==> config.mk <==
export PLATFORM = ihp-sg13g2
export DESIGN_NAME = difftest_endpoint_monitor
export DESIGN_NICKNAME = d
export VERILOG_FILES = /design/src/rtl/difftest_endpoint_pkg.sv /design/src/rtl/difftest_stuck_watchdog.sv /design/src/rtl/difftest_endpoint_monitor.sv
export SDC_FILE = /design/constraint.sdc
export NUM_CORES = 1
export LEC_CHECK = 0
export BUFFER_PORTS_ARGS = -buffer_cell sg13g2_buf_2
export CORE_UTILIZATION = 64
export CTS_CLUSTER_DIAMETER = 40
export DETAILED_ROUTE_END_ITERATION = 16
export GPL_TIMING_DRIVEN = 1
export PLACE_DENSITY = 0.87
export SYNTH_ARGS = -nofsm -noshare
export SYNTH_HDL_FRONTEND = slang
export SYNTH_HIERARCHICAL = 1
export SYNTH_SLANG_ARGS = --single-unit
==> constraint.sdc <==
create_clock -name clock -period 5.7 [get_ports clock]
set_input_delay 0.57 -clock clock [delete_from_list [all_inputs] [get_ports clock]]
set_output_delay 0.57 -clock clock [all_outputs]
set_load 0.01 [all_outputs]
==> src/rtl/difftest_endpoint_pkg.sv <==
// Purpose: shared FSM states, result codes and exit constants for the difftest endpoint monitor.
// Latency: n/a (types and constants only).
// Backpressure: n/a.
package difftest_endpoint_pkg;

  typedef enum logic [2:0] {
    ST_RUN     = 3'd0,
    ST_DONE    = 3'd1,
    ST_ABORT   = 3'd2,
    ST_STUCK   = 3'd3,
    ST_TIMEOUT = 3'd4
  } state_e;

  localparam logic [2:0] RES_RUN     = 3'd0;
  localparam logic [2:0] RES_DONE    = 3'd1;
  localparam logic [2:0] RES_ABORT   = 3'd2;
  localparam logic [2:0] RES_STUCK   = 3'd3;
  localparam logic [2:0] RES_TIMEOUT = 3'd4;

  localparam logic [63:0] EXIT_GOOD = 64'hffff_ffff_ffff_ffff;

  // Map an FSM state onto the externally visible result code.
  function automatic logic [2:0] state_to_result(input state_e s);
    logic [2:0] r;
    case (s)
      ST_DONE:    r = RES_DONE;
      ST_ABORT:   r = RES_ABORT;
      ST_STUCK:   r = RES_STUCK;
      ST_TIMEOUT: r = RES_TIMEOUT;
      default:    r = RES_RUN;
    endcase
    return r;
  endfunction

endpackage

==> src/rtl/difftest_stuck_watchdog.sv <==
// Purpose: one core's no-progress timer (saturating) compared against the stuck threshold.
// Latency: stuck is combinational on this cycle's step (uses the next timer value).
// Backpressure: none; pure observer.
module difftest_stuck_watchdog #(
  parameter int STEP_WIDTH = 8
) (
  input  logic                  clock,
  input  logic                  reset,
  input  logic [STEP_WIDTH-1:0] step,
  input  logic [63:0]           stuck_limit,
  input  logic                  excluded,
  output logic                  stuck
);

  logic [63:0] timer_q;
  logic [63:0] timer_d;

  // Clear on progress, otherwise count up and hold at all-ones.
  always_comb begin
    timer_d = timer_q;
    if (step != '0) begin
      timer_d = '0;
    end else if (timer_q != '1) begin
      timer_d = timer_q + 64'd1;
    end
  end

  // Timer register.
  always_ff @(posedge clock) begin
    if (reset) begin
      timer_q <= '0;
    end else begin
      timer_q <= timer_d;
    end
  end

  // Comparing the next value lets a stall seen this cycle act at this edge.
  assign stuck = !excluded && (stuck_limit != 64'd0) && (timer_d >= stuck_limit);

endmodule

==> src/rtl/difftest_endpoint_monitor.sv <==
// Purpose: N-core simulation-end monitor: stuck/timeout/exit aggregation into a sticky result, perf pulses.
// Latency: all outputs registered, inputs at edge t visible after edge t+1. Optional DIFFTEST_MON_INSTR_LIMIT_EN.
// Backpressure: none; perf_clean requests arriving during an active pulse are dropped.
module difftest_endpoint_monitor
  import difftest_endpoint_pkg::*;
#(
  parameter  int NUM_CORES    = 2,
  parameter  int STEP_WIDTH   = 8,
  parameter  int CLEAN_CYCLES = 2,
  localparam int FCW          = (NUM_CORES > 1) ? $clog2(NUM_CORES) : 1
) (
  input  logic                            clock,
  input  logic                            reset,
  input  logic [NUM_CORES*STEP_WIDTH-1:0] difftest_step,
  input  logic [NUM_CORES*64-1:0]         difftest_exit,
  input  logic [63:0]                     stuck_limit,
  input  logic [63:0]                     max_cycles,
`ifdef DIFFTEST_MON_INSTR_LIMIT_EN
  input  logic [63:0]                     max_instrs,
  output logic [NUM_CORES*64-1:0]         instr_count,
`endif
  input  logic                            perf_clean_req,
  output logic                            perf_clean,
  output logic                            perf_dump,
  output logic                            finish,
  output logic [2:0]                      result,
  output logic [FCW-1:0]                  fail_core,
  output logic [63:0]                     exit_code,
  output logic [NUM_CORES-1:0]            stuck_mask,
  output logic [63:0]                     n_cycles
);

  localparam int CW = $clog2(CLEAN_CYCLES + 1);

  state_e               state_q;
  state_e               state_d;
  logic [NUM_CORES-1:0] good_q;
  logic [NUM_CORES-1:0] good_now;
  logic [NUM_CORES-1:0] bad_now;
  logic [NUM_CORES-1:0] stuck_now;
  logic [FCW-1:0]       bad_idx;
  logic [FCW-1:0]       stuck_idx;
  logic [63:0]          bad_exit;
  logic                 bad_found;
  logic                 stuck_found;
  logic [CW-1:0]        clean_cnt_q;
  logic [CW-1:0]        clean_cnt_d;

  // Per-core exit classification and stuck watchdog.
  for (genvar i = 0; i < NUM_CORES; i++) begin : g_core
    logic [63:0] exit_i;
    assign exit_i      = difftest_exit[i*64 +: 64];
    assign good_now[i] = (exit_i == EXIT_GOOD);
    assign bad_now[i]  = (exit_i != 64'd0) && (exit_i != EXIT_GOOD);

    difftest_stuck_watchdog #(
      .STEP_WIDTH (STEP_WIDTH)
    ) u_watchdog (
      .clock       (clock),
      .reset       (reset),
      .step        (difftest_step[i*STEP_WIDTH +: STEP_WIDTH]),
      .stuck_limit (stuck_limit),
      .excluded    (good_q[i] | good_now[i]),
      .stuck       (stuck_now[i])
    );
  end

`ifdef DIFFTEST_MON_INSTR_LIMIT_EN
  logic [NUM_CORES-1:0] instr_hit;

  // Per-core committed-instruction totals, frozen once the run ends.
  for (genvar i = 0; i < NUM_CORES; i++) begin : g_instr
    logic [63:0] icount_q;

    // Accumulate zero-extended steps only while running.
    always_ff @(posedge clock) begin
      if (reset) begin
        icount_q <= '0;
      end else if (state_q == ST_RUN) begin
        icount_q <= icount_q + 64'(difftest_step[i*STEP_WIDTH +: STEP_WIDTH]);
      end
    end

    assign instr_count[i*64 +: 64] = icount_q;
    assign instr_hit[i] = (max_instrs != 64'd0) && (icount_q >= max_instrs);
  end
`endif

  // Lowest-index bad core (with its exit value) and lowest-index stuck core.
  always_comb begin
    bad_idx     = '0;
    bad_exit    = '0;
    bad_found   = 1'b0;
    stuck_idx   = '0;
    stuck_found = 1'b0;
    for (int i = 0; i < NUM_CORES; i++) begin
      if (bad_now[i] && !bad_found) begin
        bad_found = 1'b1;
        bad_idx   = FCW'(i);
        bad_exit  = difftest_exit[i*64 +: 64];
      end
      if (stuck_now[i] && !stuck_found) begin
        stuck_found = 1'b1;
        stuck_idx   = FCW'(i);
      end
    end
  end

  // Next-state: leave RUN by priority; terminal states hold until reset.
  always_comb begin
    state_d = state_q;
    if (state_q == ST_RUN) begin
      if (bad_found) begin
        state_d = ST_ABORT;
      end else if (stuck_found) begin
        state_d = ST_STUCK;
      end else if ((max_cycles != 64'd0) && (n_cycles >= max_cycles)) begin
        state_d = ST_TIMEOUT;
      end
`ifdef DIFFTEST_MON_INSTR_LIMIT_EN
      else if (|instr_hit) begin
        state_d = ST_DONE;
      end
`endif
      else if (&(good_q | good_now)) begin
        state_d = ST_DONE;
      end
    end
  end

  // State, result and bookkeeping registers.
  always_ff @(posedge clock) begin
    if (reset) begin
      state_q    <= ST_RUN;
      result     <= RES_RUN;
      finish     <= 1'b0;
      perf_dump  <= 1'b0;
      fail_core  <= '0;
      exit_code  <= '0;
      stuck_mask <= '0;
      n_cycles   <= '0;
      good_q     <= '0;
    end else begin
      state_q    <= state_d;
      result     <= state_to_result(state_d);
      finish     <= (state_d != ST_RUN);
      perf_dump  <= (state_q == ST_RUN) && (state_d != ST_RUN);
      stuck_mask <= stuck_now;
      if (state_q == ST_RUN) begin
        good_q <= good_q | good_now;
      end
      // The exit edge is not counted as a RUN cycle.
      if ((state_q == ST_RUN) && (state_d == ST_RUN)) begin
        n_cycles <= n_cycles + 64'd1;
      end
      if ((state_q == ST_RUN) && (state_d == ST_ABORT)) begin
        fail_core <= bad_idx;
        exit_code <= bad_exit;
      end
      if ((state_q == ST_RUN) && (state_d == ST_STUCK)) begin
        fail_core <= stuck_idx;
      end
    end
  end

  // perf_clean countdown: a request from idle loads the full pulse length.
  always_comb begin
    clean_cnt_d = '0;
    if (clean_cnt_q != '0) begin
      clean_cnt_d = clean_cnt_q - CW'(1);
    end else if (perf_clean_req) begin
      clean_cnt_d = CW'(CLEAN_CYCLES);
    end
  end

  // perf_clean register; reset cancels any pulse in flight.
  always_ff @(posedge clock) begin
    if (reset) begin
      clean_cnt_q <= '0;
      perf_clean  <= 1'b0;
    end else begin
      clean_cnt_q <= clean_cnt_d;
      perf_clean  <= (clean_cnt_d != '0);
    end
  end

endmodule

# Yosys cells after proc, flatten, opt, wreduce, memory -nomap -nowiden
# Index checks and enable logic that the tools add are counted.
[totals] reg_bits=272 in_bits=275 out_inout_bits=137 wordCells=85
[op_classes] n_addsub=4 n_lt_le_gt_ge=3 n_eq_ne=10 mux=22 n_bitwise=3 reduce_logical=30
[ops] operator="64-bit 2-to-1 mux" n=6
[ops] operator="64-bit != test, second input constant" n=4
[ops] operator="64-bit nonzero test" n=4
[ops] operator="64-bit by 1-bit adder with 64-bit output, second input constant" n=3
[ops] operator="64-bit >= comparator" n=3
[ops] operator="64-bit equality test, second input constant" n=2
[ops] operator="8-bit nonzero test" n=2
[ops] operator="3-bit 2-to-1 mux" n=5
[ops] operator="1-bit logical AND" n=13
[ops] operator="3-bit one-hot mux with 4 select lines" n=1
[ops] operator="1-bit 2-to-1 mux" n=8
[ops] operator="3-bit by 2-bit equality test with 1-bit output, second input constant" n=2
[ops] operator="3-bit zero test" n=2
[ops] operator="2-bit nonzero test" n=3
[ops] operator="1-bit zero test" n=4
[ops] operator="2-bit 2-to-1 mux" n=2
[ops] operator="3-bit by 1-bit equality test with 1-bit output, second input constant" n=1
[ops] operator="3-bit equality test, second input constant" n=1
[ops] operator="3-bit nonzero test" n=1
[ops] operator="1-bit OR" n=2
[ops] operator="2-bit OR" n=1
[ops] operator="2-bit AND reduction" n=1
[ops] operator="2-bit by 1-bit subtractor with 2-bit output, second input constant" n=1

# Depth between registers and ports, before layout
# Gate-level depths: netlist of run 1.
[logic_depth] ltp_word=16 depth_mapped=28 mapped_depth_nobuf=20

# By module
# The synthesis of run 1 kept the hierarchy.
[modules_own_cells] mod="difftest_stuck_watchdog" instances=2 cells_per_inst=936 area_per_inst_um2=12096.1 seq_area_each_um2=3135.3
[modules_own_cells] mod="difftest_endpoint_monitor" instances=1 cells_per_inst=1161 area_per_inst_um2=17305.4 seq_area_each_um2=7054.4

# Worst setup path before layout of run 1
# No wires, ideal clock.
[synth_path] path_kind="input -> register" start="input port difftest_step[2]" end="register n_cycles[62]" setup_time_ps=122 t_arrival_ps=3303 required_ps=5578 slack_ps=2275 cell_stages=24 n_path_buf=6 cell_sequence="nor4_2 > and2_1 > buf_1 > buf_1 > buf_1 > o21ai_1 > xnor2_1 > nor2_1 > a221oi_1 > nor4_1 > a221oi_1 > o21ai_1 > a21o_1 > nor2_1 > nand2_1 > nor4_2 > buf_4 > nand4_1 > or4_1 > a21o_1 > buf_4 > buf_8 > nor3_2 > mux2_1"
[synth_between] elab_chain_len=13
[synth_rtl] item="start, declared" line="difftest_endpoint_monitor.sv:14" text="input logic [NUM_CORES*STEP_WIDTH-1:0] difftest_step,"
[synth_rtl] item="8-bit nonzero test *" line="difftest_stuck_watchdog.sv:21" text="if (step != '0) begin"
[synth_rtl] item="64-bit 2-to-1 mux *" line="difftest_stuck_watchdog.sv:21"
[synth_rtl] item="64-bit >= comparator *" line="difftest_stuck_watchdog.sv:38" text="assign stuck = !excluded && (stuck_limit != 64'd0) && (timer_d >= stuck_limit);"
[synth_rtl] item="1-bit logical AND *" line="difftest_stuck_watchdog.sv:38"
[synth_rtl] item="named net stuck_now[0]" line="difftest_endpoint_monitor.sv:40" text="logic [NUM_CORES-1:0] stuck_now;"
[synth_rtl] item="1-bit 2-to-1 mux *" line="difftest_endpoint_monitor.sv:102" text="if (stuck_now[i] && !stuck_found) begin"
[synth_rtl] item="1-bit zero test" line="difftest_endpoint_monitor.sv:102"
[synth_rtl] item="1-bit logical AND" line="difftest_endpoint_monitor.sv:102"
[synth_rtl] item="1-bit 2-to-1 mux *" line="difftest_endpoint_monitor.sv:102"
[synth_rtl] item="3-bit 2-to-1 mux *" line="difftest_endpoint_monitor.sv:115" text="end else if (stuck_found) begin"
[synth_rtl] item="3-bit 2-to-1 mux *" line="difftest_endpoint_monitor.sv:113" text="if (bad_found) begin"
[synth_rtl] item="3-bit 2-to-1 mux *" line="difftest_endpoint_monitor.sv:112" text="if (state_q == ST_RUN) begin"
[synth_rtl] item="3-bit zero test *" line="difftest_endpoint_monitor.sv:153" text="if ((state_q == ST_RUN) && (state_d == ST_RUN)) begin"
[synth_rtl] item="1-bit logical AND *" line="difftest_endpoint_monitor.sv:153"
[synth_rtl] item="end signal, assigned" line="difftest_endpoint_monitor.sv:154" text="n_cycles <= n_cycles + 64'd1;"
[synth_rtl] item="end, declared" line="difftest_endpoint_monitor.sv:30" text="output logic [63:0] n_cycles"
# Mark *: on every way through the listed nets, which the timed path passes. The rest lies on a longest branch.
# A chain may end at the register's enable or synchronous reset.

# Worst setup path after layout of run 1
[layout_path] start="register g_core[0].u_watchdog.timer_q[0]" end="register n_cycles[55]"
[layout_between] elab_chain_len=14 elab_cells_between_ends=15 cone_classes="1 x add/sub; 1 x order compare; 1 x eq/ne; 7 x mux; 5 x reduce/logical"
[layout_rtl] item="start, declared" line="difftest_stuck_watchdog.sv:15" text="logic [63:0] timer_q;"
[layout_rtl] item="start signal, assigned" line="difftest_stuck_watchdog.sv:33" text="timer_q <= timer_d;"
[layout_rtl] item="64-bit by 1-bit adder with 64-bit output or 64-bit != test (tied branches)" line="difftest_stuck_watchdog.sv:24, difftest_stuck_watchdog.sv:23"
[layout_rtl] item="64-bit 2-to-1 mux *" line="difftest_stuck_watchdog.sv:23" text="end else if (timer_q != '1) begin"
[layout_rtl] item="64-bit 2-to-1 mux *" line="difftest_stuck_watchdog.sv:21"
[layout_rtl] item="64-bit >= comparator *" line="difftest_stuck_watchdog.sv:38"
[layout_rtl] item="1-bit logical AND *" line="difftest_stuck_watchdog.sv:38"
[layout_rtl] item="named net stuck_now[0]" line="difftest_endpoint_monitor.sv:40"
[layout_rtl] item="1-bit 2-to-1 mux *" line="difftest_endpoint_monitor.sv:102"
[layout_rtl] item="1-bit zero test" line="difftest_endpoint_monitor.sv:102"
[layout_rtl] item="1-bit logical AND" line="difftest_endpoint_monitor.sv:102"
[layout_rtl] item="1-bit 2-to-1 mux *" line="difftest_endpoint_monitor.sv:102"
[layout_rtl] item="3-bit 2-to-1 mux *" line="difftest_endpoint_monitor.sv:115"
[layout_rtl] item="3-bit 2-to-1 mux *" line="difftest_endpoint_monitor.sv:113"
[layout_rtl] item="3-bit 2-to-1 mux *" line="difftest_endpoint_monitor.sv:112"
[layout_rtl] item="3-bit zero test *" line="difftest_endpoint_monitor.sv:153"
[layout_rtl] item="1-bit logical AND *" line="difftest_endpoint_monitor.sv:153"
# Marked as above.

==> impl_metrics.env, run 1 <==
export IMPL_drv_fanout=1
export IMPL_rows=66
export IMPL_portBuffers=411
export IMPL_p_per_area_nw_per_um2=123
export IMPL_ys_flop_type="dfrbpq_1"
export IMPL_clockBufferDepth=3
export IMPL_syn_area_um2=41500
export IMPL_insertedDiodeCount=0
export IMPL_grt_pass1_vias=25163
export IMPL_cts_buffers=77
export IMPL_cp_start_kind="flip-flop"
export IMPL_finalMaxSlewViolations=0
export IMPL_clock_latency_ps=410
export IMPL_timing_rr_start="g_core[0].u_watchdog/timer_q[0]"
export IMPL_power_net_switching_mw=1.10
export IMPL_finalSetupTns_ps=0
export IMPL_layout_nets=4002
export IMPL_cts_hold_fix_buffers=0
export IMPL_relSlewSlack=0.776
export IMPL_r2r_slack_ps=930
export IMPL_ys_seq_area_frac=0.321
export IMPL_via_count=27041
export IMPL_period_needed_ps=4770
export IMPL_startpoint="g_core[0].u_watchdog/timer_q[0]"
export IMPL_ir_drop_mv=2.93
export IMPL_p_comb_frac=0.059
export IMPL_layout_cells_non_filler=3767
export IMPL_min_period_over_period=0.836
export IMPL_htree_levels=4
export IMPL_grt_max_degree=17
export IMPL_worstSetupPathType="reg -> reg"
export IMPL_skew_ps=12.2
export IMPL_cp_cell_sequence="nand4_1 -> nor3_2 -> nand3_1 -> nor3_2 -> o21ai_1 -> xnor2_1 -> nor2_1 -> a221oi_1 -> nor4_1 -> a221oi_1 -> o21ai_1 -> a21o_1 -> nor2_1 -> nand2_1 -> nor4_2 -> nand4_1 -> or4_1 -> a21o_1 -> buf_1 -> nor2b_1 -> mux2_1"
export IMPL_grt_overflow=0
export IMPL_critPathRequiredTime_ps=5980
export IMPL_rsz0062_at_grt="false"
export IMPL_wl_per_cell_um=31.8
export IMPL_cpMaxStageDelayCell="nand3_1"
export IMPL_place_ws_ps=1140
export IMPL_cp_data_arrival_time_ps=5040
export IMPL_placed_cells=3648
export IMPL_n_tap_cell=0
export IMPL_vias_per_cell=7.18
export IMPL_tightest_slew_ps=562
export IMPL_crit_family="simple AND/OR/NAND/NOR gates"
export IMPL_grt_use_total=0.181
export IMPL_dr_pass1_iters=6
export IMPL_dieWidth_um=290
export IMPL_synthDominantCellAreaShare=0.321
export IMPL_drcViolationCount=0
export IMPL_cts_resized=0
export IMPL_status="complete, but fails checks"
export IMPL_synthTopCellsByArea="dfrbpq_1 32%, nor2_1 5.9%, nand4_1 4.6%, a221oi_1 4.4%, o21ai_1 4.3%"
export IMPL_clock_sinks=272
export IMPL_min_delay_path_class="reg -> reg"
export IMPL_clockPowerShare=0.510
export IMPL_cpPeakStageDelay_ps=490
export IMPL_reg2reg_to="n_cycles[55]"
export IMPL_pin_count=412
export IMPL_antenna_found_initial=0
export IMPL_drt_iter0_drc=3430
export IMPL_synth_ff_latch_count=272
export IMPL_leakage_nw=1170
export IMPL_root_buffer="buf_8"
export IMPL_hold_violations=0
export IMPL_coreArea_um2=63300
export IMPL_syn2layout_area_growth_pct=20.7
export IMPL_pwr_share_seq=0.431
export IMPL_initial_core_util=0.655
export IMPL_internal_power_mw=5.05
export IMPL_wl_um=120000
export IMPL_fin_ws_ps=935
export IMPL_clk_pin_slew_ps=20
export IMPL_critPathBufInv=1
export IMPL_yosys_warnings=5
export IMPL_ant_nets=0
export IMPL_violations="fanout limit"
export IMPL_fp_dieH_um=290
export IMPL_cts_tree="built"
export IMPL_drive_gt1_frac=0.160
export IMPL_cp_end_kind="flip-flop"
export IMPL_cap_violations=0
export IMPL_power_mw=6.15
export IMPL_synthCells=3033
export IMPL_swShare=0.179
export IMPL_reg2regPathDepth=21
export IMPL_critical_path_peak_fanout=8
export IMPL_routabilityCongestion=0.630
export IMPL_cp_endpoint="n_cycles[55]"
export IMPL_dpl_hpwl_um=95700
export IMPL_die_area_um2=83900
export IMPL_avgSynthCellArea_um2=13.7
export IMPL_max_freq_mhz=210
export IMPL_finalSetupViolCount=0
export IMPL_grt_first_pass_wirelength_um=181000
export IMPL_synth_distinct_cells=43
export IMPL_cp_depth=21
export IMPL_yosys_area_top_type="dfrbpq_1"
export IMPL_finish_utilization=0.790
export IMPL_postCtsSetupBuffers=0
[layout make-up]
class | count | area, µm²
multi-input combinational | 2374 | 24700
sequential | 272 | 13300
fill | 2638 | 13300
timing repair buffer | 600 | 5100
clock buffer | 94 | 4050
tie | 272 | 1970
inverter | 130 | 711
clock inverter | 25 | 187
[kinds of logic (layout without fill, tap and decap cells)]
logic type	after synthesis	after routing	share of synthesized area
AND/OR/NAND/NOR	1581	1581	0.367
AO/OA/AOI/OAI	574	574	0.146
buffers and inverters	384	849	0.0825
flip-flops	272	272	0.321
XOR/XNOR	158	158	0.0553
multiplexers	61	61	0.0268
other	3	272	0.000525
[worst min path at each step]
stage,startpoint,to,depth (start not counted)
after global placement,fail_core,fail_core,2
final,fail_core,fail_core,2
after floorplan,state_q[1],result[2],1
after CTS,fail_core,fail_core,2
after global routing,fail_core,fail_core,2
after detailed placement,fail_core,fail_core,2
[through the flow]
stage / hold WS (ps) / area, µm²
floorplan: 278 / 43500
global placement: 274 / 45800
detailed placement: 291 / 45800
CTS: 298 / 50100
global route: 316 / 50100
finish: 291 / 50100
[worst reg2reg max path: stages (launching register included)]
cell and delay [ps]:
dfrbpq_1 260, nand4_1 460, nor3_2 360, nand3_1 500
nor3_2 270, o21ai_1 220, xnor2_1 120, nor2_1 70
a221oi_1 180, nor4_1 100, a221oi_1 200, o21ai_1 180
a21o_1 170, nor2_1 130, nand2_1 90, nor4_2 300
nand4_1 190, or4_1 180, a21o_1 190, buf_1 180
nor2b_1 120, mux2_1 180
[sequential cells by signal, summed over array words and instances, names as in the netlist]
signal and flops:
g_core.u_watchdog/timer_q 128, state_q 3, stuck_mask 2, fail_core 1, finish 1, n_cycles 64, perf_clean 1, clean_cnt_q 2
good_q 2, exit_code 64, result 3, perf_dump 1
[synthesized netlist by cell type (123+ instances only)]
library cell / number
buf_1: 138
nand3_1: 123
a21oi_1: 184
nor4_1: 150
nor3_1: 148
inv_1: 128
dfrbpq_1: 272
nand2_1: 160
a221oi_1: 126
nand4_1: 174
nor2_1: 337
o21ai_1: 196
[power by group through the flow]
stage	Clock, mW	Combinational (mW)	Sequential, mW
after floorplan	0	0.142	2.67
after global placement	0	0.335	2.67
after detailed placement	0	0.346	2.67
after CTS	3.14	0.350	2.65
after global routing	3.23	0.394	2.65
final	3.14	0.366	2.65
[layout by cell type, fill, tap and decap left out, types with 12 or more instances in the layout]
master,synthesis,routed
or4_1,12,12
buf_1,138,188
buf_2,58,412
and2_1,79,79
nor4_1,150,150
tiehi,3,272
nand4_1,174,174
nand2_1,160,160
nand3_1,123,123
a221oi_1,126,126
nor3_1,148,148
nor3_2,16,16
nand2b_1,58,58
nor4_2,26,26
inv_2,2,12
nor2_1,337,337
xor2_1,78,78
or2_1,29,29
nor2b_1,91,91
dfrbpq_1,272,272
buf_16,4,84
and4_1,44,44
inv_1,128,137
a21oi_1,184,184
xnor2_1,80,80
a21o_1,32,32
mux2_1,57,57
and3_1,44,44
nand3b_1,25,25
a22oi_1,36,36
o21ai_1,196,196
or3_1,33,33
[routing by layer]
| layer | vias up | track usage | wire [µm] |
|---|---|---|---|
| Metal5 | - | 0.000489 | 970 |
| Metal4 | 156 | 0.0319 | 15400 |
| Metal3 | 2335 | 0.274 | 50300 |
| Metal2 | 12188 | 0.437 | 53200 |
| Metal1 | 12362 | - | - |
Power figures use the tool's default switching activity.
==> inputs of run 2 (changes only) <==
Settings changed: ABC_AREA set to 1, CORE_UTILIZATION 64 to 58, PLACE_DENSITY 0.87 to 0.81.
Clock period 5.7 ns to 4.5 ns, I/O delays scaled along.
==> run 2 against run 1 <==
The run still ends with fanout limit unresolved; clock-buffer cell count is 3 higher; worst hold slack got worse by 85 ps; largest cell class unchanged; cell area down 4.5%; routed wire length is 10% lower.
==> impl_metrics.env, run 2 <==
export IMPL_synth_distinct_cells=37
export IMPL_cts_tree="built"
export IMPL_tightest_slew_ps=436
export IMPL_ys_flop_type="dfrbpq_1"
export IMPL_placed_cells=3743
export IMPL_p_per_area_nw_per_um2=164
export IMPL_layout_nets=4138
export IMPL_clk_pin_slew_ps=20
export IMPL_layout_cells_most_common_list="435 x buf_2, 413 x nand2_1, 397 x inv_1"
export IMPL_ir_drop_mv=5.78
export IMPL_syn_area_um2=37300
export IMPL_clock_latency_ps=400
export IMPL_critPathRequiredTime_ps=4780
export IMPL_wl_per_cell_um=27.6
export IMPL_period_needed_ps=4180
export IMPL_dieWidth_um=288
export IMPL_cp_data_arrival_time_ps=4450
export IMPL_critical_path_peak_fanout=8
export IMPL_synthDominantCellAreaShare=0.358
export IMPL_placed_area_um2=43100
export IMPL_cpPeakStageDelay_ps=240
export IMPL_reg2regPathDepth=43
export IMPL_clock_sinks=272
export IMPL_finalSetupViolCount=0
export IMPL_violations="fanout limit"
export IMPL_die_area_um2=83200
export IMPL_root_buffer="buf_8"
export IMPL_leakage_nw=1230
export IMPL_finalMaxSlewViolations=0
export IMPL_top_regs="g_core.u_watchdog/timer_q: 128 flops, exit_code: 64 flops, n_cycles: 64 flops"
export IMPL_antenna_found_initial=0
export IMPL_synth_top_cells_by_count="413 x nand2_1, 394 x inv_1, 380 x nor2_1, 272 x dfrbpq_1, 243 x a21oi_1"
export IMPL_finish_utilization=0.758
export IMPL_holdPathStages=2
export IMPL_synthTopCellsByArea="dfrbpq_1 36%, nand2_1 8.0%, nor2_1 7.4%, a21oi_1 5.9%, inv_1 5.8%"
export IMPL_htree_levels=4
export IMPL_cap_violations=0
export IMPL_n_tap_cell=0
export IMPL_yosys_warnings=5
export IMPL_status="complete, but fails checks"
export IMPL_fp_dieH_um=288
export IMPL_yosysMostFrequentCell="nand2_1"
export IMPL_drv_fanout=1
export IMPL_syn2layout_area_growth_pct=28.4
export IMPL_ant_nets=0
export IMPL_crit_top_cell="nand2_1"
export IMPL_largest_reg_flops=128
export IMPL_grt_first_pass_wirelength_um=162000
export IMPL_coreArea_um2=63100
export IMPL_relSlewSlack=0.826
export IMPL_hold_violations=0
export IMPL_synth_ff_latch_count=272
export IMPL_pin_count=412
export IMPL_drt_iter0_drc=2378
export IMPL_insertedDiodeCount=0
export IMPL_clockBufferDepth=3
export IMPL_design_area_um2=47800
export IMPL_routabilityCongestion=0.650
export IMPL_fill_cells=2962
export IMPL_largest_register="g_core.u_watchdog/timer_q"
export IMPL_grt_overflow=0
export IMPL_finalSetupTns_ps=0
export IMPL_cts_buffers=76
export IMPL_final_common_cell="buf_2"
export IMPL_dpl_hpwl_um=87900
export IMPL_grt_pass1_vias=23314
export IMPL_grt_use_total=0.163
export IMPL_max_freq_mhz=239
export IMPL_grt_max_degree=17
export IMPL_portBuffers=411
export IMPL_synthCells=3023
export IMPL_dr_pass1_iters=5
export IMPL_yosys_area_top_type="dfrbpq_1"
export IMPL_avgSynthCellArea_um2=12.3
export IMPL_cts_hold_fix_buffers=0
export IMPL_layout_cells_non_filler=3905
export IMPL_drive_gt1_frac=0.176
export IMPL_worstSetupPathType="reg -> reg"
export IMPL_initial_core_util=0.590
export IMPL_min_delay_path_class="in -> reg"
export IMPL_via_count=24725
export IMPL_min_period_over_period=0.929
export IMPL_ys_seq_area_frac=0.358
export IMPL_cp_start_kind="flip-flop"
export IMPL_cp_end_kind="flip-flop"
export IMPL_vias_per_cell=6.33
export IMPL_wl_um=108000
export IMPL_rows=66
export IMPL_drcViolationCount=0
export IMPL_cpMaxStageDelayCell="dfrbpq_1"
export IMPL_skew_ps=9.80
[run 2: cell count changes in the layout (fill, tap and decap cells not counted), sizes merged, moves of 36 or more]
cell    change
a22oi      +85
xor2       -53
nor3       -41
a21oi      +63
mux2       -61
and4       -46
or3        -36
nor2       +57
and2       -59
inv       +274
nand2     +294
nor4       -50
nand4      -64
a221oi    -123
[run 2: path summary, 6_finish.rpt]
check                                   startpoint        endpoint  slack [ps]
hold reg to reg                     clean_cnt_q[0]  clean_cnt_q[0]         270
setup / recovery  g_core[1].u_watchdog/timer_q[14]     n_cycles[5]         320
hold / removal                               reset      perf_clean         210
setup reg to reg  g_core[1].u_watchdog/timer_q[14]     n_cycles[5]         320
[run 2: worst max-delay path: cells and delay by family (launching register included)]
family / cells / cell delay (ps)
simple gates: 33 / 2540
compound gates: 2 / 180
buf+inv: 8 / 1090
flops: 1 / 240
[run 2: metal layers]
layer,part of all wire,routed length [µm],vias to the layer above,track usage
Metal1,-,-,11823,-
Metal2,0.46,49600,11108,0.390
Metal3,0.43,46800,1719,0.257
Metal4,0.10,11100,75,0.0189
Metal5,0.0037,399,-,0.000368
[run 2: per-stage QoR]
step,total power [mW],hold WS [ps],setup slack [ps]
final,7.86,207,322
after global routing,8.04,170,-42.3
after CTS,7.86,187,54.6
after detailed placement,3.83,265,-54.6
after global placement,3.81,261,199
after floorplan,3.57,249,1230
[run 2: repair_timing]
action,in CTS,in global routing
cloned,0,0
pin swaps,0,23
setup endpoints to repair,50,130
resized for setup,1,18
setup buffers,0,42
[run 2: logic make-up (layout without fill, tap and decap cells)]
group	count (synthesis)	count (layout)	synth area share
XOR/XNOR	111	111	0.0433
other	3	272	0.000584
AO/OA/AOI/OAI	564	564	0.146
flip-flops	272	272	0.358
AND/OR/NAND/NOR	1545	1545	0.364
buffers and inverters	528	1141	0.0891
[run 2: area by class of cell]
| class | instances | area, µm² | area share |
|---|---|---|---|
| repair buffers | 615 | 5310 | 0.111 |
| tie cells | 272 | 1970 | 0.0413 |
| flip-flops and latches | 272 | 13300 | 0.279 |
| inverters | 406 | 2250 | 0.0469 |
| clock buffers | 97 | 4140 | 0.0865 |
| clock inverters | 23 | 187 | 0.00391 |
| multi-input cells | 2220 | 20700 | 0.432 |
[run 2: power by group]
group | switching (mW) | internal, mW | total [mW]
combinational | 0.294 | 0.170 | 0.464
sequential | 0.0267 | 3.34 | 3.37
clock | 1.07 | 2.96 | 4.03
total | 1.39 | 6.47 | 7.86
==> inputs of run 3 (changes only) <==
Settings changed: CORE_ASPECT_RATIO set to 1.75.
==> run 3 against run 2 <==
The run now ends clean; final cell count shrank 1.2%; first-iteration DRC count is essentially flat; core utilization shrank 2.6 points; critical path depth shrank 7; cell area shrank 2.7%; register-to-register slack lost 70 ps; worst hold slack gained 66 ps; clock-buffer cell count shrank 32; routed wire length shrank 1.9%; clock skew is essentially flat; critical path type unchanged; largest power group is now sequential cells.
==> impl_metrics.env, run 3 (synthesis results as in run 2) <==
export IMPL_htree_levels=3
export IMPL_cap_violations=0
export IMPL_drv_fanout=0
export IMPL_die_area_um2=83900
export IMPL_ir_drop_mv=5.97
export IMPL_pwr_share_seq=0.497
export IMPL_grt_max_degree=9
export IMPL_skew_ps=10.1
export IMPL_clockBufferDepth=3
export IMPL_n_tap_cell=0
export IMPL_reg2regPathDepth=36
export IMPL_antenna_found_initial=0
export IMPL_wl_um=106000
export IMPL_critPathBufInv=5
export IMPL_drcViolationCount=0
export IMPL_clock_sinks=272
export IMPL_cp_start_kind="flip-flop"
export IMPL_clock_latency_ps=280
export IMPL_critical_path_peak_fanout=8
export IMPL_layout_cells_most_common_list="430 x buf_2, 410 x nand2_1, 401 x inv_1"
export IMPL_largest_reg_flops=128
export IMPL_via_count=24731
export IMPL_crit_top_cell="nor2_1"
export IMPL_drive_gt1_frac=0.168
export IMPL_p_per_area_nw_per_um2=145
export IMPL_grt_use_total=0.161
export IMPL_cts_hold_fix_buffers=0
export IMPL_internal_power_mw=5.58
export IMPL_cts_buffers=50
export IMPL_dieWidth_um=227
export IMPL_rows=88
export IMPL_root_buffer="buf_16"
export IMPL_relSlewSlack=0.815
export IMPL_tightest_slew_ps=463
export IMPL_finalSetupViolCount=0
export IMPL_placed_cells=3745
export IMPL_vias_per_cell=6.41
export IMPL_cpMaxStageDelayCell="dfrbpq_1"
export IMPL_leakage_nw=1300
export IMPL_hold_violations=0
export IMPL_startpoint="g_core[0].u_watchdog/timer_q[0]"
export IMPL_clockPowerShare=0.436
export IMPL_status="completed"
export IMPL_fp_dieH_um=370
export IMPL_worstSetupPathType="reg -> reg"
export IMPL_period_needed_ps=4250
export IMPL_finish_utilization=0.732
export IMPL_cts_tree="built"
export IMPL_layout_nets=4108
export IMPL_top_regs="g_core.u_watchdog/timer_q: 128 flops, exit_code: 64 flops, n_cycles: 64 flops"
export IMPL_largest_register="g_core.u_watchdog/timer_q"
export IMPL_grt_pass1_vias=22502
export IMPL_r2r_slack_ps=250
export IMPL_reg2reg_to="n_cycles[41]"
export IMPL_finalMaxSlewViolations=0
export IMPL_pin_count=412
export IMPL_cpPeakStageDelay_ps=210
export IMPL_critPathRequiredTime_ps=4670
export IMPL_cp_endpoint="n_cycles[41]"
export IMPL_swShare=0.175
export IMPL_max_freq_mhz=235
export IMPL_initial_core_util=0.586
export IMPL_drt_iter0_drc=2377
export IMPL_dpl_hpwl_um=87800
export IMPL_wl_per_cell_um=27.4
export IMPL_holdWs_ps=273
export IMPL_p_comb_frac=0.067
export IMPL_timing_rr_start="g_core[0].u_watchdog/timer_q[0]"
export IMPL_final_common_cell="buf_2"
export IMPL_layout_cells_non_filler=3859
export IMPL_crit_family="simple AND/OR/NAND/NOR gates"
export IMPL_ant_nets=0
export IMPL_routabilityCongestion=0.668
export IMPL_syn2layout_area_growth_pct=24.9
export IMPL_cp_depth=36
export IMPL_power_net_switching_mw=1.18
export IMPL_min_period_over_period=0.944
export IMPL_coreArea_um2=63500
export IMPL_portBuffers=411
export IMPL_min_delay_path_class="reg -> reg"
export IMPL_grt_first_pass_wirelength_um=158000
export IMPL_cp_data_arrival_time_ps=4420
export IMPL_dr_pass1_iters=5
export IMPL_insertedDiodeCount=0
export IMPL_cp_end_kind="flip-flop"
export IMPL_clk_pin_slew_ps=20
export IMPL_finalSetupTns_ps=0
export IMPL_grt_overflow=0
-- run 3: cell type report --
cell class                 instances  area, µm²
clock buffer                      65       2900
clock inverter                    13       79.8
fill                            3079      17000
inverter                         406       2250
multi-input combinational       2220      20700
sequential                       272      13300
tie                              272       1970
timing repair buffer             611       5310
-- run 3: how the worst min path moves through the flow --
stage | startpoint | to | slack, ps | cells past startpoint
6_report | clean_cnt_q[0] | clean_cnt_q[0] | 270 | 1
3_3_place_gp | clean_cnt_q[0] | clean_cnt_q[0] | 260 | 1
5_1_grt | clean_cnt_q[0] | clean_cnt_q[0] | 280 | 1
2_1_floorplan | clean_cnt_q[0] | clean_cnt_q[0] | 250 | 1
4_1_cts | clean_cnt_q[0] | clean_cnt_q[0] | 270 | 1
3_5_place_dp | clean_cnt_q[0] | clean_cnt_q[0] | 260 | 1
-- run 3: what timing repair did --
item / CTS / global route
pin swaps: 2 / 26
setup buffers: 3 / 33
gates resized for setup: 1 / 32
setup endpoints to repair: 87 / 130
-- run 3: power by group through the flow --
stage | combinational, mW | sequential [mW] | clock (mW)
6_report | 0.454 | 3.36 | 2.95
5_1_grt | 0.494 | 3.36 | 3.05
4_1_cts | 0.440 | 3.36 | 2.95
3_5_place_dp | 0.438 | 3.39 | 0
3_3_place_gp | 0.426 | 3.38 | 0
2_1_floorplan | 0.182 | 3.39 | 0
-- run 3: layer usage --
metal / vias up / wire length, µm / global-route usage
Metal2: 11013 / 51600 / 0.428
Metal5: - / 195 / 0.000249
Metal3: 1926 / 39200 / 0.207
Metal1: 11767 / - / -
Metal4: 25 / 14900 / 0.0364
-- run 3: worst register-to-register path: cells and delay by family (launching register included) --
family,cells,stage delay (ps)
AOI/OAI and AO/OA,4,410
buffers and inverters,5,630
xor gates and xnor gates,1,120
DFF,1,210
and+or+nand+nor,26,2740
-- run 3: through the flow --
| step | area (µm²) | power [mW] | worst slack, ps |
|---|---|---|---|
| 5_1_grt | 46500 | 6.91 | -69.9 |
| 6_report | 46500 | 6.76 | 251 |
| 3_5_place_dp | 43100 | 3.82 | -131 |
| 4_1_cts | 46100 | 6.75 | 4.14 |
| 3_3_place_gp | 43100 | 3.81 | 60.4 |
| 2_1_floorplan | 39200 | 3.57 | 1230 |
